**src/rtl/char_scroller_pkg.sv**
```systemverilog
// Shared character codes, 7-segment patterns and sizing helper for the
// character scroller.
package char_scroller_pkg;

    localparam logic [1:0] CHAR_H = 2'b00;
    localparam logic [1:0] CHAR_E = 2'b01;
    localparam logic [1:0] CHAR_L = 2'b10;
    localparam logic [1:0] CHAR_O = 2'b11;

    // Active-low segments, bit6=g .. bit0=a
    localparam logic [6:0] SEG_H     = 7'b0001001;
    localparam logic [6:0] SEG_E     = 7'b0000110;
    localparam logic [6:0] SEG_L     = 7'b1000111;
    localparam logic [6:0] SEG_O     = 7'b1000000;
    localparam logic [6:0] SEG_BLANK = 7'b1111111;

    // Never returns less than 1 so a 2-digit build still gets a 1-bit POS.
    function automatic int clog2(input int n);
        int r;
        r = 0;
        while ((1 << r) < n) r++;
        return (r < 1) ? 1 : r;
    endfunction

endpackage

```
**src/rtl/char_seg7.sv**
```systemverilog
// One digit decoder: 2-bit character code plus valid flag to active-low
// 7-segment pattern; an empty slot shows blank.
module char_seg7
    import char_scroller_pkg::*;
(
    input  logic [1:0] code,
    input  logic       valid,
    output logic [6:0] seg
);

    always_comb begin
        seg = SEG_BLANK;
        if (valid) begin
            case (code)
                CHAR_H:  seg = SEG_H;
                CHAR_E:  seg = SEG_E;
                CHAR_L:  seg = SEG_L;
                default: seg = SEG_O;
            endcase
        end
    end

endmodule

```
**src/rtl/char_scroller.sv**
```systemverilog
// Loads selected characters into a digit shift register and, while RUN is
// high, rotates the stored word across NUM_DIGITS 7-segment displays.
module char_scroller
    import char_scroller_pkg::*;
#(
    parameter int NUM_DIGITS = 4,
    parameter int TICK_DIV   = 25000000,
    parameter int CNT_W      = 25,
    parameter int POS_W      = clog2(NUM_DIGITS)
) (
    input  logic                    CLOCK_50,
    input  logic                    RST,
    input  logic [1:0]              CHAR,
    input  logic                    LOAD,
    input  logic                    RUN,
    output logic [7*NUM_DIGITS-1:0] HEX,
    output logic [POS_W-1:0]        POS,
    output logic                    TICK
);

    logic [NUM_DIGITS-1:0][1:0] digit;
    logic [NUM_DIGITS-1:0]      valid;
    logic [CNT_W-1:0]           cnt;
    logic                       load_q;
    logic                       load_pulse;
    logic                       wrap;

    assign load_pulse = LOAD & ~load_q;
    assign wrap       = RUN && (cnt == CNT_W'(TICK_DIV - 1));

    // TICK is registered so it lines up with the rotated contents on HEX.
    always_ff @(posedge CLOCK_50) begin
        if (RST) begin
            load_q <= 1'b0;
            cnt    <= '0;
            TICK   <= 1'b0;
        end else begin
            load_q <= LOAD;
            TICK   <= wrap;
            if (!RUN || wrap)
                cnt <= '0;
            else
                cnt <= cnt + 1'b1;
        end
    end

    // A load on the wrap cycle wins and swallows that step's rotation.
    always_ff @(posedge CLOCK_50) begin
        if (RST) begin
            digit <= '0;
            valid <= '0;
            POS   <= '0;
        end else if (load_pulse) begin
            digit <= {digit[NUM_DIGITS-2:0], CHAR};
            valid <= {valid[NUM_DIGITS-2:0], 1'b1};
        end else if (wrap) begin
            digit <= {digit[NUM_DIGITS-2:0], digit[NUM_DIGITS-1]};
            valid <= {valid[NUM_DIGITS-2:0], valid[NUM_DIGITS-1]};
            if (POS == POS_W'(NUM_DIGITS - 1))
                POS <= '0;
            else
                POS <= POS + 1'b1;
        end
    end

    for (genvar i = 0; i < NUM_DIGITS; i++) begin : g_digit
        char_seg7 u_seg (
            .code  (digit[i]),
            .valid (valid[i]),
            .seg   (HEX[7*i +: 7])
        );
    end

endmodule

```
**config.mk**
```make
export PLATFORM = asap7
export DESIGN_NAME = char_scroller
export DESIGN_NICKNAME = d
export VERILOG_FILES = /design/src/rtl/char_scroller_pkg.sv /design/src/rtl/char_seg7.sv /design/src/rtl/char_scroller.sv
export SDC_FILE = /design/constraint.sdc
export NUM_CORES = 1
export LEC_CHECK = 0
export BUFFER_PORTS_ARGS = -buffer_cell BUFx3_ASAP7_75t_R
export CORE_ASPECT_RATIO = 0.75
export CORE_MARGIN = 1.5
export CORE_UTILIZATION = 28
export CORNER = BC
export DETAILED_ROUTE_END_ITERATION = 8
export REMOVE_ABC_BUFFERS = 1
export SLEW_MARGIN = 15
export SYNTH_ARGS = -nofsm -noshare
export SYNTH_HDL_FRONTEND = slang
export SYNTH_SLANG_ARGS = --single-unit
```
**constraint.sdc**
```tcl
# times in ps, capacitances in fF
create_clock -name CLOCK_50 -period 230 [get_ports CLOCK_50]
set_clock_uncertainty 15 [all_clocks]
set_input_delay 46 -clock CLOCK_50 [delete_from_list [all_inputs] [get_ports CLOCK_50]]
set_output_delay 46 -clock CLOCK_50 [all_outputs]
set_load 2 [all_outputs]
```
**asap7_excerpts/config.mk**
```make
# Some lines of asap7/config.mk
# A value set with ?= is a default, which the design's own settings replace.
export DONT_USE_CELLS          = *x1p*_ASAP7* *xp*_ASAP7*
export DONT_USE_CELLS          += SDF* ICG*
export MIN_ROUTING_LAYER       ?= M2
export MIN_CLK_ROUTING_LAYER   ?= M4
export MAX_ROUTING_LAYER       ?= M7
```
**asap7_excerpts/tech.lef**
```lef
# Some lines of asap7/lef/asap7_tech_1x_201209.lef
LAYER M2
  TYPE ROUTING ;
  DIRECTION HORIZONTAL ;
  WIDTH 0.018 ;
  PITCH 0.045 0.036 ;
END M2
LAYER M3
  TYPE ROUTING ;
  DIRECTION VERTICAL ;
  PITCH 0.036 ;
  WIDTH 0.018 ;
END M3
LAYER M4
  TYPE ROUTING ;
  DIRECTION HORIZONTAL ;
  PITCH 0.048 ;
  WIDTH 0.024 ;
END M4
LAYER M5
  TYPE ROUTING ;
  DIRECTION VERTICAL ;
  PITCH 0.048 ;
  WIDTH 0.024 ;
END M5
LAYER M6
  TYPE ROUTING ;
  DIRECTION HORIZONTAL ;
  PITCH 0.064 ;
  WIDTH 0.032 ;
END M6
LAYER M7
  TYPE ROUTING ;
  DIRECTION VERTICAL ;
  PITCH 0.064 ;
  WIDTH 0.032 ;
  TYPE ROUTING ;
  DIRECTION VERTICAL ;
END M7
# Some lines of asap7/lef/asap7sc7p5t_28_R_1x_220121a.lef
SITE asap7sc7p5t
  CLASS CORE ;
  SIZE 0.054 BY 0.270 ;
END asap7sc7p5t
```
**asap7_excerpts/setRC.tcl**
```tcl
# Some lines of asap7/setRC.tcl
# Resistance in kohm and capacitance in fF, per um of wire. Final timing uses extracted values instead.
set_layer_rc -layer M2 -resistance 4.62311E-02 -capacitance 1.84542E-01
set_layer_rc -layer M3 -resistance 3.63251E-02 -capacitance 1.53955E-01
set_layer_rc -layer M4 -resistance 2.03083E-02 -capacitance 1.89434E-01
set_layer_rc -layer M5 -resistance 1.93005E-02 -capacitance 1.71593E-01
set_layer_rc -layer M6 -resistance 1.18619E-02 -capacitance 1.76146E-01
set_layer_rc -layer M7 -resistance 1.25311E-02 -capacitance 1.47030E-01
set_wire_rc -signal -resistance 3.23151E-02 -capacitance 1.73323E-01
set_wire_rc -clock -resistance 5.13971E-02 -capacitance 1.44549E-01
```
**asap7_excerpts/cells.lib**
```liberty
/* Excerpt of the cell library that the flow read, with its values unchanged. Cells: for some kinds
   of gate, the type with the most instances after synthesis of the first run. It also covers part
   of the worst setup path after synthesis of the first run. Delay tables are given for some arcs of
   that path, cut to the rows and columns near its slews and loads. Of an arc's conditions, only
   those that set its delay on the path are kept. The other tables are samples, cut to their first
   index points. Units and nominal conditions, the same in each file, are given once. Other cells,
   attributes and tables are omitted. */
/* asap7/lib/NLDM/asap7sc7p5t_INVBUF_RVT_FF_nldm_220122.lib.gz */
library (asap7sc7p5t_INVBUF_RVT_FF_nldm_211120) {
  delay_model : table_lookup;
  capacitive_load_unit (1,ff);
  leakage_power_unit : "1pW";
  time_unit : "1ps";
  voltage_unit : "1V";
  input_threshold_pct_fall : 50;
  input_threshold_pct_rise : 50;
  nom_temperature : 0;
  nom_voltage : 0.77;
  output_threshold_pct_fall : 50;
  output_threshold_pct_rise : 50;
  slew_lower_threshold_pct_fall : 10;
  slew_lower_threshold_pct_rise : 10;
  slew_upper_threshold_pct_fall : 90;
  slew_upper_threshold_pct_rise : 90;
  operating_conditions (PVT_0P77V_0C) {
    process : 1;
    temperature : 0;
    voltage : 0.77;
  }
  lu_table_template (delay_template_7x7_x1) {
    variable_1 : input_net_transition;
    variable_2 : total_output_net_capacitance;
  }
  cell (BUFx2_ASAP7_75t_R) {
    area : 0.0729;
    leakage_power () {
      value : 86.9786;
    }
    pin (Y) {
      direction : output;
      function : "A";
    }
    pin (A) {
      direction : input;
      capacitance : 0.577042;
    }
  }
  cell (BUFx6f_ASAP7_75t_R) {
    area : 0.1458;
    pin (Y) {
      direction : output;
      function : "A";
      timing () {
        related_pin : "A";
        timing_sense : positive_unate;
        timing_type : combinational;
        cell_fall (delay_template_7x7_x1) {
          index_1 ("10, 20, 40");
          index_2 ("5.76, 11.52, 23.04");
          values ( \
            "14.9841, 17.745, 22.5971", \
            "18.0847, 20.795, 25.6444", \
            "22.59, 25.426, 30.38" \
          );
        }
      }
    }
    pin (A) {
      direction : input;
      capacitance : 1.33316;
    }
  }
  cell (INVx1_ASAP7_75t_R) {
    area : 0.04374;
    leakage_power () {
      value : 32.6162;
    }
    pin (Y) {
      direction : output;
      function : "!A";
    }
    pin (A) {
      direction : input;
      capacitance : 0.683716;
    }
  }
}
/* asap7/lib/NLDM/asap7sc7p5t_OA_RVT_FF_nldm_211120.lib.gz */
library (asap7sc7p5t_OA_RVT_FF_nldm_211120) {
  lu_table_template (delay_template_7x7_x1) {
    variable_1 : input_net_transition;
    variable_2 : total_output_net_capacitance;
  }
  power_lut_template (power_template_7x7_x1) {
    variable_1 : input_transition_time;
    variable_2 : total_output_net_capacitance;
  }
  cell (OA211x2_ASAP7_75t_R) {
    area : 0.11664;
    leakage_power () {
      value : 109.87;
    }
    pin (Y) {
      direction : output;
      function : "(A1 * B * C) + (A2 * B * C)";
      timing () {
        related_pin : "B";
        timing_sense : positive_unate;
        timing_type : combinational;
        when : "(A1 * A2 * C)";
        cell_fall (delay_template_7x7_x1) {
          index_1 ("5, 10, 20, 40");
          index_2 ("1.44, 2.88");
          values ( \
            "25.5709, 28.4498", \
            "27.1545, 30.0301", \
            "30.2822, 33.1619", \
            "37.2423, 40.0897" \
          );
        }
      }
      internal_power () {
        related_pin : "C";
        when : "(!A1 * A2 * B)";
        rise_power (power_template_7x7_x1) {
          index_1 ("5, 10, 20");
          index_2 ("1.44, 2.88");
          values ( \
            "0.241871, 0.248194", \
            "0.239628, 0.245737", \
            "0.236844, 0.242005" \
          );
        }
      }
    }
    pin (A1) {
      direction : input;
      capacitance : 0.541166;
    }
    pin (A2) {
      direction : input;
      capacitance : 0.570419;
    }
    pin (B) {
      direction : input;
      capacitance : 0.437017;
    }
    pin (C) {
      direction : input;
      capacitance : 0.447261;
    }
  }
}
/* asap7/lib/NLDM/asap7sc7p5t_SIMPLE_RVT_FF_nldm_211120.lib.gz */
library (asap7sc7p5t_SIMPLE_RVT_FF_nldm_250407) {
  lu_table_template (delay_template_7x7) {
    variable_1 : input_net_transition;
    variable_2 : total_output_net_capacitance;
  }
  cell (NAND2x1_ASAP7_75t_R) {
    area : 0.08748;
    cell_leakage_power : 73.0228;
    leakage_power () {
      value : 73.0228;
    }
    pin (Y) {
      direction : output;
      function : "(!A) + (!B)";
    }
    pin (A) {
      direction : input;
      capacitance : 1.07898;
    }
    pin (B) {
      direction : input;
      capacitance : 1.08055;
    }
  }
  cell (OR2x6_ASAP7_75t_R) {
    area : 0.17496;
    pin (Y) {
      direction : output;
      function : "(A) + (B)";
      timing () {
        related_pin : "A";
        timing_sense : positive_unate;
        timing_type : combinational;
        cell_fall (delay_template_7x7) {
          index_1 ("5, 10");
          index_2 ("2.88, 5.76");
          values ( \
            "18.0813, 20.1035", \
            "19.5916, 21.6089" \
          );
        }
      }
    }
    pin (A) {
      direction : input;
      capacitance : 1.11296;
    }
    pin (B) {
      direction : input;
      capacitance : 1.10821;
    }
  }
  cell (OR3x1_ASAP7_75t_R) {
    area : 0.08748;
    pin (Y) {
      direction : output;
      function : "(A) + (B) + (C)";
      timing () {
        related_pin : "B";
        timing_sense : positive_unate;
        timing_type : combinational;
        cell_fall (delay_template_7x7) {
          index_1 ("20, 40");
          index_2 ("0.72, 1.44");
          values ( \
            "22.4748, 25.0305", \
            "25.9875, 28.6273" \
          );
        }
      }
    }
    pin (A) {
      direction : input;
      capacitance : 0.653695;
    }
    pin (B) {
      direction : input;
      capacitance : 0.613187;
    }
    pin (C) {
      direction : input;
      capacitance : 0.646268;
    }
  }
  cell (OR5x1_ASAP7_75t_R) {
    area : 0.11664;
    pin (Y) {
      direction : output;
      function : "(A) + (B) + (C) + (D) + (E)";
      timing () {
        related_pin : "D";
        timing_sense : positive_unate;
        timing_type : combinational;
        cell_fall (delay_template_7x7) {
          index_1 ("5, 10");
          index_2 ("0.72, 1.44");
          values ( \
            "31.0154, 34.1902", \
            "31.9488, 35.1254" \
          );
        }
      }
    }
    pin (A) {
      direction : input;
      capacitance : 0.56734;
    }
    pin (B) {
      direction : input;
      capacitance : 0.522478;
    }
    pin (C) {
      direction : input;
      capacitance : 0.520474;
    }
    pin (D) {
      direction : input;
      capacitance : 0.52088;
    }
    pin (E) {
      direction : input;
      capacitance : 0.561649;
    }
  }
}
/* asap7/lib/NLDM/asap7sc7p5t_SEQ_RVT_FF_nldm_220123.lib */
library (asap7sc7p5t_SEQ_RVT_FF_nldm_220123) {
  lu_table_template (delay_template_7x7) {
    variable_1 : input_net_transition;
    variable_2 : total_output_net_capacitance;
  }
  power_lut_template (passive_power_template_7x1) {
    variable_1 : input_transition_time;
  }
  cell (DFFHQNx1_ASAP7_75t_R) {
    area : 0.2916;
    leakage_power () {
      value : 150.698;
    }
    pin (QN) {
      direction : output;
      function : "IQN";
      timing () {
        related_pin : "CLK";
        timing_sense : non_unate;
        timing_type : rising_edge;
        cell_fall (delay_template_7x7) {
          index_1 ("5, 10, 20");
          index_2 ("2.88, 5.76, 11.52");
          values ( \
            "41.5655, 50.4255, 65.2031", \
            "43.095, 51.954, 66.7169", \
            "45.8049, 54.6668, 69.46" \
          );
        }
      }
    }
    pin (CLK) {
      direction : input;
      capacitance : 0.52201;
      internal_power () {
        when : "(!D * !QN)";
        fall_power (passive_power_template_7x1) {
          index_1 ("5, 10, 20");
          values ( \
            "0.729938, 0.724046, 0.718802" \
          );
        }
      }
    }
    pin (D) {
      direction : input;
      capacitance : 0.62135;
    }
    ff (IQN,IQNN) {
      clocked_on : "CLK";
      next_state : "!D";
    }
  }
}
```
---- Use of the excerpt's cells after synthesis of the first run ----
instances and area
  cell                           count  area of all instances (µm²)
  DFFHQNx1                       41     11.956
  INVx1                          21     0.919
  BUFx2                          16     1.166
  OA211x2                        15     1.750
  NAND2x1                        15     1.312
  OR3x1                          14     1.225
  OR5x1                          2      0.233
  OR2x6                          1      0.175
  BUFx6f                         1      0.146
  types not in the excerpt (20)  99     11.372
  total                          225    30.254

---- Slew, load and delay along the worst setup path after synthesis of the first run ----
OpenSTA, ideal clock, no wires.
launch
  path kind ............................... reg-to-reg
  clock arrival at the launching flip-flop .. 0.0 ps
arc by arc
  cell      timing arc  edge in and out  input transition (ps)  load capacitance (fF)  cell delay (ps)
  DFFHQNx1  CLK to QN   rise to fall     0.0                    4.08                   43.7
  OR4x2     A to Y      fall to fall     30.4                   5.29                   42.1
  OR3x1     B to Y      fall to fall     22.2                   1.33                   25.0
  BUFx6f    A to Y      fall to fall     11.8                   6.93                   16.1
  OR2x6     A to Y      fall to fall     9.4                    3.46                   19.8
  OR5x1     D to Y      fall to fall     8.6                    1.43                   34.8
  OA211x2   B to Y      fall to fall     15.3                   0.62                   27.2
at the end point
  arrival time ............................ 208.8 ps
  data required time ...................... 204.9 ps
  slack ................................... -3.9 ps

==> results of run 1 <==
[critical path, cell delays in order (launching register included)]
cell and delay, ps:
DFFHQNx1_ASAP7_75t_R 41, OR4x2_ASAP7_75t_R 42, OR3x2_ASAP7_75t_R 36, OR3x1_ASAP7_75t_R 34, XOR2x2_ASAP7_75t_R 29, AND2x2_ASAP7_75t_R 14
[worst min-delay path by stage]
stage,endpoint,slack (ps)
after global placement,cnt[22],26
final,digit[1],13
after floorplan,cnt[22],24
after global routing,digit[1],12
after detailed placement,cnt[22],25
after CTS,load_q,0.7
[metrics by stage]
stage	instance area [µm²]	std cells	setup WS, ps	hold slack, ps
2_1_floorplan	28.9	207	-11.0	23.8
3_3_place_gp	35.8	329	6.30	25.7
3_5_place_dp	35.8	329	3.10	25.4
4_1_cts	36.6	337	5.16	0.710
5_1_grt	36.7	338	2.22	11.7
6_report	36.7	338	8.78	13.1
[per-layer routing]
layer  up-vias  wire (µm)  global-route usage (%)
M7           -          0                       0
M6           0          0                       0
M5           0         22                    1.25
M4          32         44                    1.97
M3          93        256                    7.16
M2        1122        268                    10.1
M1         881          -                       -
[registers in the layout, indices dropped and copies added (netlist names)]
name and count:
cnt 25, valid 4, POS 2, digit 8, TICK 1, load_q 1
[power breakdown]
part / leakage [nW] / switching [mW] / internal [mW]
combinational: 17.4 / 0.0322 / 0.0411
clock: 0.560 / 0.0905 / 0.0705
sequential: 6.71 / 0.0110 / 0.275
[repair_timing]
| item | 4_1_cts | 5_1_grt |
|---|---|---|
| setup endpoints to repair | 0 | 1 |
| hold buffers | 0 | 1 |
| resized for setup | 0 | 1 |
| endpoints found under the hold margin | 0 | 1 |
[cell families (layout without fill, tap and decap cells)]
kind of cell | after synthesis | in the layout
buffers and inverters | 39 | 88
and+or+nand+nor | 91 | 91
AOI/OAI and AO/OA | 45 | 45
xor gates and xnor gates | 9 | 9
DFF | 41 | 41
[layout by cell type (no fill, tap or decap), types with 2 or more instances in the layout]
cell                  netlist  layout
AND2x2_ASAP7_75t_R         12      12
AND3x1_ASAP7_75t_R         12      12
AND4x1_ASAP7_75t_R          5       5
AND5x1_ASAP7_75t_R          3       3
AO21x1_ASAP7_75t_R          7       7
AO221x1_ASAP7_75t_R         2       2
AOI211x1_ASAP7_75t_R       13      13
BUFx2_ASAP7_75t_R          16       2
BUFx3_ASAP7_75t_R           1      58
BUFx4_ASAP7_75t_R           0       5
DFFHQNx1_ASAP7_75t_R       41      41
INVx1_ASAP7_75t_R          21      21
NAND2x1_ASAP7_75t_R        15      15
NAND3x1_ASAP7_75t_R         2       2
NOR2x1_ASAP7_75t_R          5       5
OA211x2_ASAP7_75t_R        15      15
OAI21x1_ASAP7_75t_R         7       7
OR2x2_ASAP7_75t_R           7       7
OR3x1_ASAP7_75t_R          14      13
OR3x2_ASAP7_75t_R           3       4
OR4x1_ASAP7_75t_R           7       7
OR5x1_ASAP7_75t_R           2       2
XNOR2x2_ASAP7_75t_R         4       4
XOR2x2_ASAP7_75t_R          5       5
[area by class of cell]
class	instances	area, µm²	area share (%)
inverter	21	0.919	2.51
timing repair buffer	59	5.15	14.0
sequential	41	12.0	32.6
clock inverter	1	0.0729	0.199
tap	64	1.87	5.09
multi-input combinational	145	16.0	43.6
clock buffer	7	0.700	1.91
==> impl_table.tex, run 1 <==
\begin{tabular}{lr}
\hline
Metric & Value \\
\hline
\multicolumn{2}{l}{\textbf{Timing}} \\
\quad Setup TNS & 0 ps \\
\quad Max-slew headroom & 79.2\% \\
\quad Shortest clock period the worst path allows after layout & 221 ps \\
\quad Count of pins over their slew limit & 0 \\
\quad Highest clock rate & 4520 MHz \\
\quad Total of endpoints with negative setup slack in the final report & 0 \\
\quad RSZ-0062 raised after global routing & false \\
\quad Post-route fraction of the period consumed by the critical path & 96.2\% \\
\quad Transition time of the tightest slew-check pin & 66.5 ps \\
\quad Final count of hold timing violations & 0 \\
\multicolumn{2}{l}{\textbf{Critical path}} \\
\quad Endpoint of the lowest-slack register-to-register path & cnt[13] \\
\quad Beginning of the critical path & cnt[3] \\
\quad Worst reg2reg setup slack & 9 ps \\
\quad Peak fanout along the critical path & 7 \\
\quad Worst Reg-to-Reg Cells & 5 \\
\quad Data arrival at the endpoint of the critical path & 241 ps \\
\quad End point of the critical path & cnt[13] \\
\quad Critical path launch point type & flip-flop \\
\quad Reg-to-reg critical path startpoint & cnt[3] \\
\quad Required time worst endpoint & between 200 and 250 ps \\
\quad Crit path kind & flip-flop to flip-flop \\
\quad Crit end category & flip-flop \\
\multicolumn{2}{l}{\textbf{Logic synthesis}} \\
\quad Adder and majority cell fraction of the synthesized area & 0\% \\
\quad Most frequent cell after synthesis & DFFHQNx1\_ASAP7\_75t\_R \\
\quad Library cell occupying the most area in the post-synthesis netlist & DFFHQNx1\_ASAP7\_75t\_R \\
\quad Area fraction in compound gates after synthesis & 19.3\% \\
\quad Synthesized area divided by synthesized cell count & 0.134 µm² \\
\quad XOR/XNOR share of the synthesized area & 4.77\% \\
\quad Area share of the largest cell type after synthesis & 39.5\% \\
\quad Simple-gate area share of the yosys netlist & 28.7\% \\
\quad Leading register cell type out of synthesis & DFFHQNx1\_ASAP7\_75t\_R \\
\quad Count of cell types in the netlist & 29 \\
\quad Count of synthesis-stage warnings from yosys & 1 \\
\quad Yosys reg bits & 41 \\
\quad Gate count after technology mapping & roughly 230 \\
\quad FFs w/ async S/R, synth & 0\% \\
\quad Dominant combinational cell family by area after synthesis & simple AND/OR/NAND/NOR gates \\
\quad Top cells by area in the synthesized netlist & DFFHQNx1\_ASAP7\_75t\_R, AOI211x1\_ASAP7\_75t\_R, OA211x2\_ASAP7\_75t\_R \\
\quad Most frequent cells after synthesis & DFFHQNx1\_ASAP7\_75t\_R, INVx1\_ASAP7\_75t\_R, BUFx2\_ASAP7\_75t\_R \\
\quad Cell area after technology mapping & 30.3 µm² \\
\quad Sequential cell area fraction in the yosys report & 39.5\% \\
\multicolumn{2}{l}{\textbf{Global routing}} \\
\quad Total congestion overflow & 0 \\
\quad Total Routing Usage GR & 4.17\% \\
\quad Pin count of the biggest net entering global routing & 15 \\
\quad First-pass GRT wire length & 994 µm \\
\quad Number of global-route vias before repair & between 2000 and 2500 \\
\multicolumn{2}{l}{\textbf{Floorplan}} \\
\quad Die outline area & 180 µm² \\
\quad Core region area & between 100 and 150 µm² \\
\quad Initial cell density of the core & between 20 and 30\% \\
\quad FP Rows & 32 \\
\quad Chip width & 15.0 µm \\
\quad DIE HEIGHT & approximately 12 µm \\
\quad I/O pin cnt & 37 \\
\multicolumn{2}{l}{\textbf{Detailed routing}} \\
\quad Post-DRT Antenna Nets & 0 \\
\quad Final routed wirelength across all metal layers & 591 µm \\
\quad Vias after detailed routing & between 2000 and 2500 \\
\quad Detailed Route Iter0 Violations & 52 \\
\quad Mean routed wirelength per cell & roughly 1.7 µm \\
\quad Routed vias/inst & roughly 6.3 \\
\quad Number of remaining DRC errors & 0 \\
\quad Number of search-and-repair iterations in the first detailed-routing pass & 2 \\
\multicolumn{2}{l}{\textbf{CTS}} \\
\quad Insertion delay to the later sink of the worst-skew pair & approximately 43 ps \\
\quad Setup Buffers After CTS & 0 \\
\quad Clock tree buffer depth & 2 \\
\quad Clock root buffer master & BUFx4\_ASAP7\_75t\_R \\
\quad H-tree levels & 2 \\
\quad \# clock sinks & 41 \\
\quad CTS tree & done \\
\quad Clock transition at the registers of the reported paths & around 18 ps \\
\quad Number of buffers inserted during clock tree synthesis & 5 \\
\multicolumn{2}{l}{\textbf{Layout}} \\
\quad \# fillers & between 400 and 500 \\
\quad Fraction of final layout cells sized beyond drive strength 1 & 43.1\% \\
\quad Antenna diode instance count & 0 \\
\quad Nets@finish & 279 \\
\quad Post-layout util & 35.4\% \\
\quad Layout overhead on the synthesized area & 21.2\% \\
\multicolumn{2}{l}{\textbf{Placed design}} \\
\quad Last weighted congestion value of the routability-driven placer & 0.507 \\
\quad Buffers added on ports & 36 \\
\quad Half-perimeter wire length after detailed placement & 460 µm \\
\multicolumn{2}{l}{\textbf{Worst hold path}} \\
\quad Hold Path Class & primary input to flip-flop \\
\quad Startpoint of the lowest-slack hold path & CHAR[1] \\
\quad Number of cells on the worst hold path & 3 \\
\multicolumn{2}{l}{\textbf{Pwr}} \\
\quad Tot Pwr & 521 µW \\
\quad Highest ir drop seen on vdd & 0.00269 V \\
\quad Pwr per Cell Area & 14200 nW/µm² \\
\quad Leak pwr & 24.7 nW \\
\multicolumn{2}{l}{\textbf{Job}} \\
\quad Max-cap violations & 0 \\
\multicolumn{2}{l}{\textbf{Run status}} \\
\quad Status & complete, no violations \\
\hline
\end{tabular}
Note: power is estimated with default switching activity, not from simulation.
==> run 2: changes to the inputs <==
- PLACE_DENSITY: default -> 0.58
==> impl_table.tex, run 2 (synthesis gave the netlist of run 1 again) <==
\begin{tabular}{lr}
\hline
Metric & Value \\
\hline
\multicolumn{2}{l}{\textbf{Detailed routing}} \\
\quad Number of remaining DRC errors & 0 (unchanged) \\
\quad Final routed wirelength across all metal layers & 587 µm (was 591 µm) \\
\quad Detailed Route Iter0 Violations & 60 (was 52) \\
\quad Number of search-and-repair iterations in the first detailed-routing pass & 3 (was 2) \\
\quad Routed vias/inst & 6.36 (was 6.30) \\
\quad Vias after detailed routing & 2157 (was 2128) \\
\quad Mean routed wirelength per cell & 1.73 µm (was 1.75 µm) \\
\quad Post-DRT Antenna Nets & 0 (unchanged) \\
\multicolumn{2}{l}{\textbf{Critical path}} \\
\quad Beginning of the critical path & cnt[3] (unchanged) \\
\quad Crit end category & flip-flop (unchanged) \\
\quad Reg-to-reg critical path startpoint & cnt[3] (unchanged) \\
\quad Critical path launch point type & flip-flop (unchanged) \\
\quad Crit path kind & flip-flop to flip-flop (unchanged) \\
\quad Peak fanout along the critical path & 12 (was 7) \\
\quad Required time worst endpoint & 257 ps (was 250 ps) \\
\quad Data arrival at the endpoint of the critical path & 249 ps (was 241 ps) \\
\multicolumn{2}{l}{\textbf{Global routing}} \\
\quad Pin count of the biggest net entering global routing & 15 (unchanged) \\
\quad GR Util M4 & 1.82\% (was 1.97\%) \\
\quad Global routing usage on M3 & 7.05\% (was 7.16\%) \\
\quad M2 track utilization from global routing & 10.6\% (was 10.1\%) \\
\quad Total Routing Usage GR & 4.14\% (was 4.17\%) \\
\quad GR peak layer & M2 (unchanged) \\
\quad Total congestion overflow & 0 (unchanged) \\
\quad First-pass GRT wire length & 994 µm (unchanged) \\
\quad Number of global-route vias before repair & 2050 (was 2022) \\
\multicolumn{2}{l}{\textbf{Layout}} \\
\quad Most common cell after layout, fill and taps aside & BUFx3\_ASAP7\_75t\_R (unchanged) \\
\quad Cell area after layout & 36.8 µm² (was 36.7 µm²) \\
\quad Final std cells w/o fill & 339 (was 338) \\
\quad Post-layout util & 35.5\% (was 35.4\%) \\
\quad Nets@finish & 280 (was 279) \\
\quad \# fillers & 508 (was 493) \\
\quad Fraction of final layout cells sized beyond drive strength 1 & 43.3\% (was 43.1\%) \\
\quad Commonest cells after routing, fill and taps aside & BUFx3\_ASAP7\_75t\_R, DFFHQNx1\_ASAP7\_75t\_R, INVx1\_ASAP7\_75t\_R, NAND2x1\_ASAP7\_75t\_R, OA211x2\_ASAP7\_75t\_R (unchanged) \\
\quad Flip-flop count of the largest register after layout & 25 (unchanged) \\
\quad Register containing the most flip-flops in the final layout & cnt (unchanged) \\
\quad Top flop regs & cnt x25, digit x8, valid x4 (unchanged) \\
\quad Antenna diode instance count & 0 (unchanged) \\
\quad Layout overhead on the synthesized area & 21.5\% (was 21.2\%) \\
\multicolumn{2}{l}{\textbf{Timing}} \\
\quad RSZ-0062 raised after global routing & false (unchanged) \\
\quad Highest clock rate & 4500 MHz (was 4520 MHz) \\
\quad Total of endpoints with negative setup slack in the final report & 0 (unchanged) \\
\quad Shortest clock period the worst path allows after layout & 222 ps (was 221 ps) \\
\quad Count of pins over their slew limit & 0 (unchanged) \\
\quad Transition time of the tightest slew-check pin & 68.4 ps (was 66.5 ps) \\
\quad Post-route fraction of the period consumed by the critical path & 96.7\% (was 96.2\%) \\
\quad Max-slew headroom & 78.6\% (was 79.2\%) \\
\quad Final count of hold timing violations & 0 (unchanged) \\
\quad Worst slack on hold paths & 1.90 ps (was 13.1 ps) \\
\multicolumn{2}{l}{\textbf{Floorplan}} \\
\quad Chip width & 15.0 µm (unchanged) \\
\quad FP Rows & 32 (unchanged) \\
\quad I/O pin cnt & 37 (unchanged) \\
\quad Core region area & 104 µm² (unchanged) \\
\quad Initial cell density of the core & 29.2\% (unchanged) \\
\quad Die outline area & 180 µm² (unchanged) \\
\quad DIE HEIGHT & 12.0 µm (unchanged) \\
\multicolumn{2}{l}{\textbf{CTS}} \\
\quad Insertion delay to the later sink of the worst-skew pair & 42 ps (was 43 ps) \\
\quad Clock root buffer master & BUFx4\_ASAP7\_75t\_R (unchanged) \\
\quad Clock tree buffer depth & 2 (unchanged) \\
\quad H-tree levels & 2 (unchanged) \\
\quad \# clock sinks & 41 (unchanged) \\
\quad CTS tree & done (unchanged) \\
\quad \# hold bufs at CTS & 0 (unchanged) \\
\quad Clock transition at the registers of the reported paths & 18 ps (about the same) \\
\quad Number of buffers inserted during clock tree synthesis & 5 (unchanged) \\
\multicolumn{2}{l}{\textbf{Run status}} \\
\quad Status & complete, no violations (unchanged) \\
\multicolumn{2}{l}{\textbf{Placed design}} \\
\quad Cell area after placement & 36.0 µm² (was 35.8 µm²) \\
\quad Half-perimeter wire length after detailed placement & 458 µm (was 460 µm) \\
\quad Last weighted congestion value of the routability-driven placer & 0.514 (was 0.507) \\
\quad Buffers added on ports & 36 (unchanged) \\
\quad Number of cells in the design after placement & 331 (was 329) \\
\multicolumn{2}{l}{\textbf{Pwr}} \\
\quad Relative contribution of sequential cells to total power & 55.2\% (was 55.0\%) \\
\quad Leak pwr & 25.0 nW (was 24.7 nW) \\
\quad Pwr per Cell Area & 14100 nW/µm² (was 14200 nW/µm²) \\
\quad Highest ir drop seen on vdd & 0.00337 V (was 0.00269 V) \\
\quad Tot Pwr & 519 µW (was 521 µW) \\
\quad Switching power of the nets & 133 µW (was 134 µW) \\
\quad Internal power & 386 µW (was 387 µW) \\
\quad Switching part of the total power & 25.5\% (was 25.7\%) \\
\quad Combinational power share & 14.0\% (was 14.1\%) \\
\quad Power share of the clock group & 30.9\% (about the same) \\
\multicolumn{2}{l}{\textbf{Worst hold path}} \\
\quad Startpoint of the lowest-slack hold path & LOAD (was CHAR[1]) \\
\quad Hold Path Class & primary input to flip-flop (unchanged) \\
\multicolumn{2}{l}{\textbf{Job}} \\
\quad Max-cap violations & 0 (unchanged) \\
\hline
\end{tabular}
==> run 2: metrics by stage <==
stage          TNS, ps  setup WS, ps
5_1_grt              0          3.17
6_report             0          7.66
3_5_place_dp         0          3.47
3_3_place_gp         0          5.87
2_1_floorplan    -53.7         -11.0
4_1_cts              0          6.38
==> run 2: critical path, stage by stage (launching register included) <==
cell,delay [ps]
DFFHQNx1_ASAP7_75t_R,41
OR4x2_ASAP7_75t_R,42
OR3x2_ASAP7_75t_R,32
OR2x2_ASAP7_75t_R,20
OA21x2_ASAP7_75t_R,28
BUFx3_ASAP7_75t_R,24
AND2x2_ASAP7_75t_R,17
==> run 2: area by class of cell <==
class / instances / area, µm² / share of cell area [%]
clock buffer: 7 / 0.700 / 1.90
timing repair buffer: 60 / 5.25 / 14.3
tap: 64 / 1.87 / 5.08
multi-input combinational: 145 / 16.0 / 43.5
sequential: 41 / 12.0 / 32.5
inverter: 21 / 0.919 / 2.50
clock inverter: 1 / 0.0729 / 0.198
==> run 2: power by group through the flow <==
stage	sequential, mW	clock [mW]	combinational [mW]
after floorplan	0.297	0	0.0411
after detailed placement	0.296	0	0.0730
final	0.286	0.160	0.0724
after CTS	0.286	0.164	0.0732
after global routing	0.287	0.172	0.0760
after global placement	0.296	0	0.0727
==> run 2: routing by layer <==
metal  vias up  wire length (µm)
M1         883                 -
M2        1154               283
M3          86               249
M4          34                33
M5           0                20
M6           0                 0
M7           -                 0
==> run 2: final timing paths <==
kind	to	slack, ps	depth (start not counted)
worst max-delay path	cnt[1]	8	6
worst min register to register	cnt[22]	27	1
worst max register to register	cnt[1]	8	6
worst min-delay path	load_q	2	2
==> run 2: repair_timing <==
action | in CTS | in global routing
gates resized for setup | 0 | 1
setup buffers | 0 | 0
endpoints found under the setup margin | 0 | 1
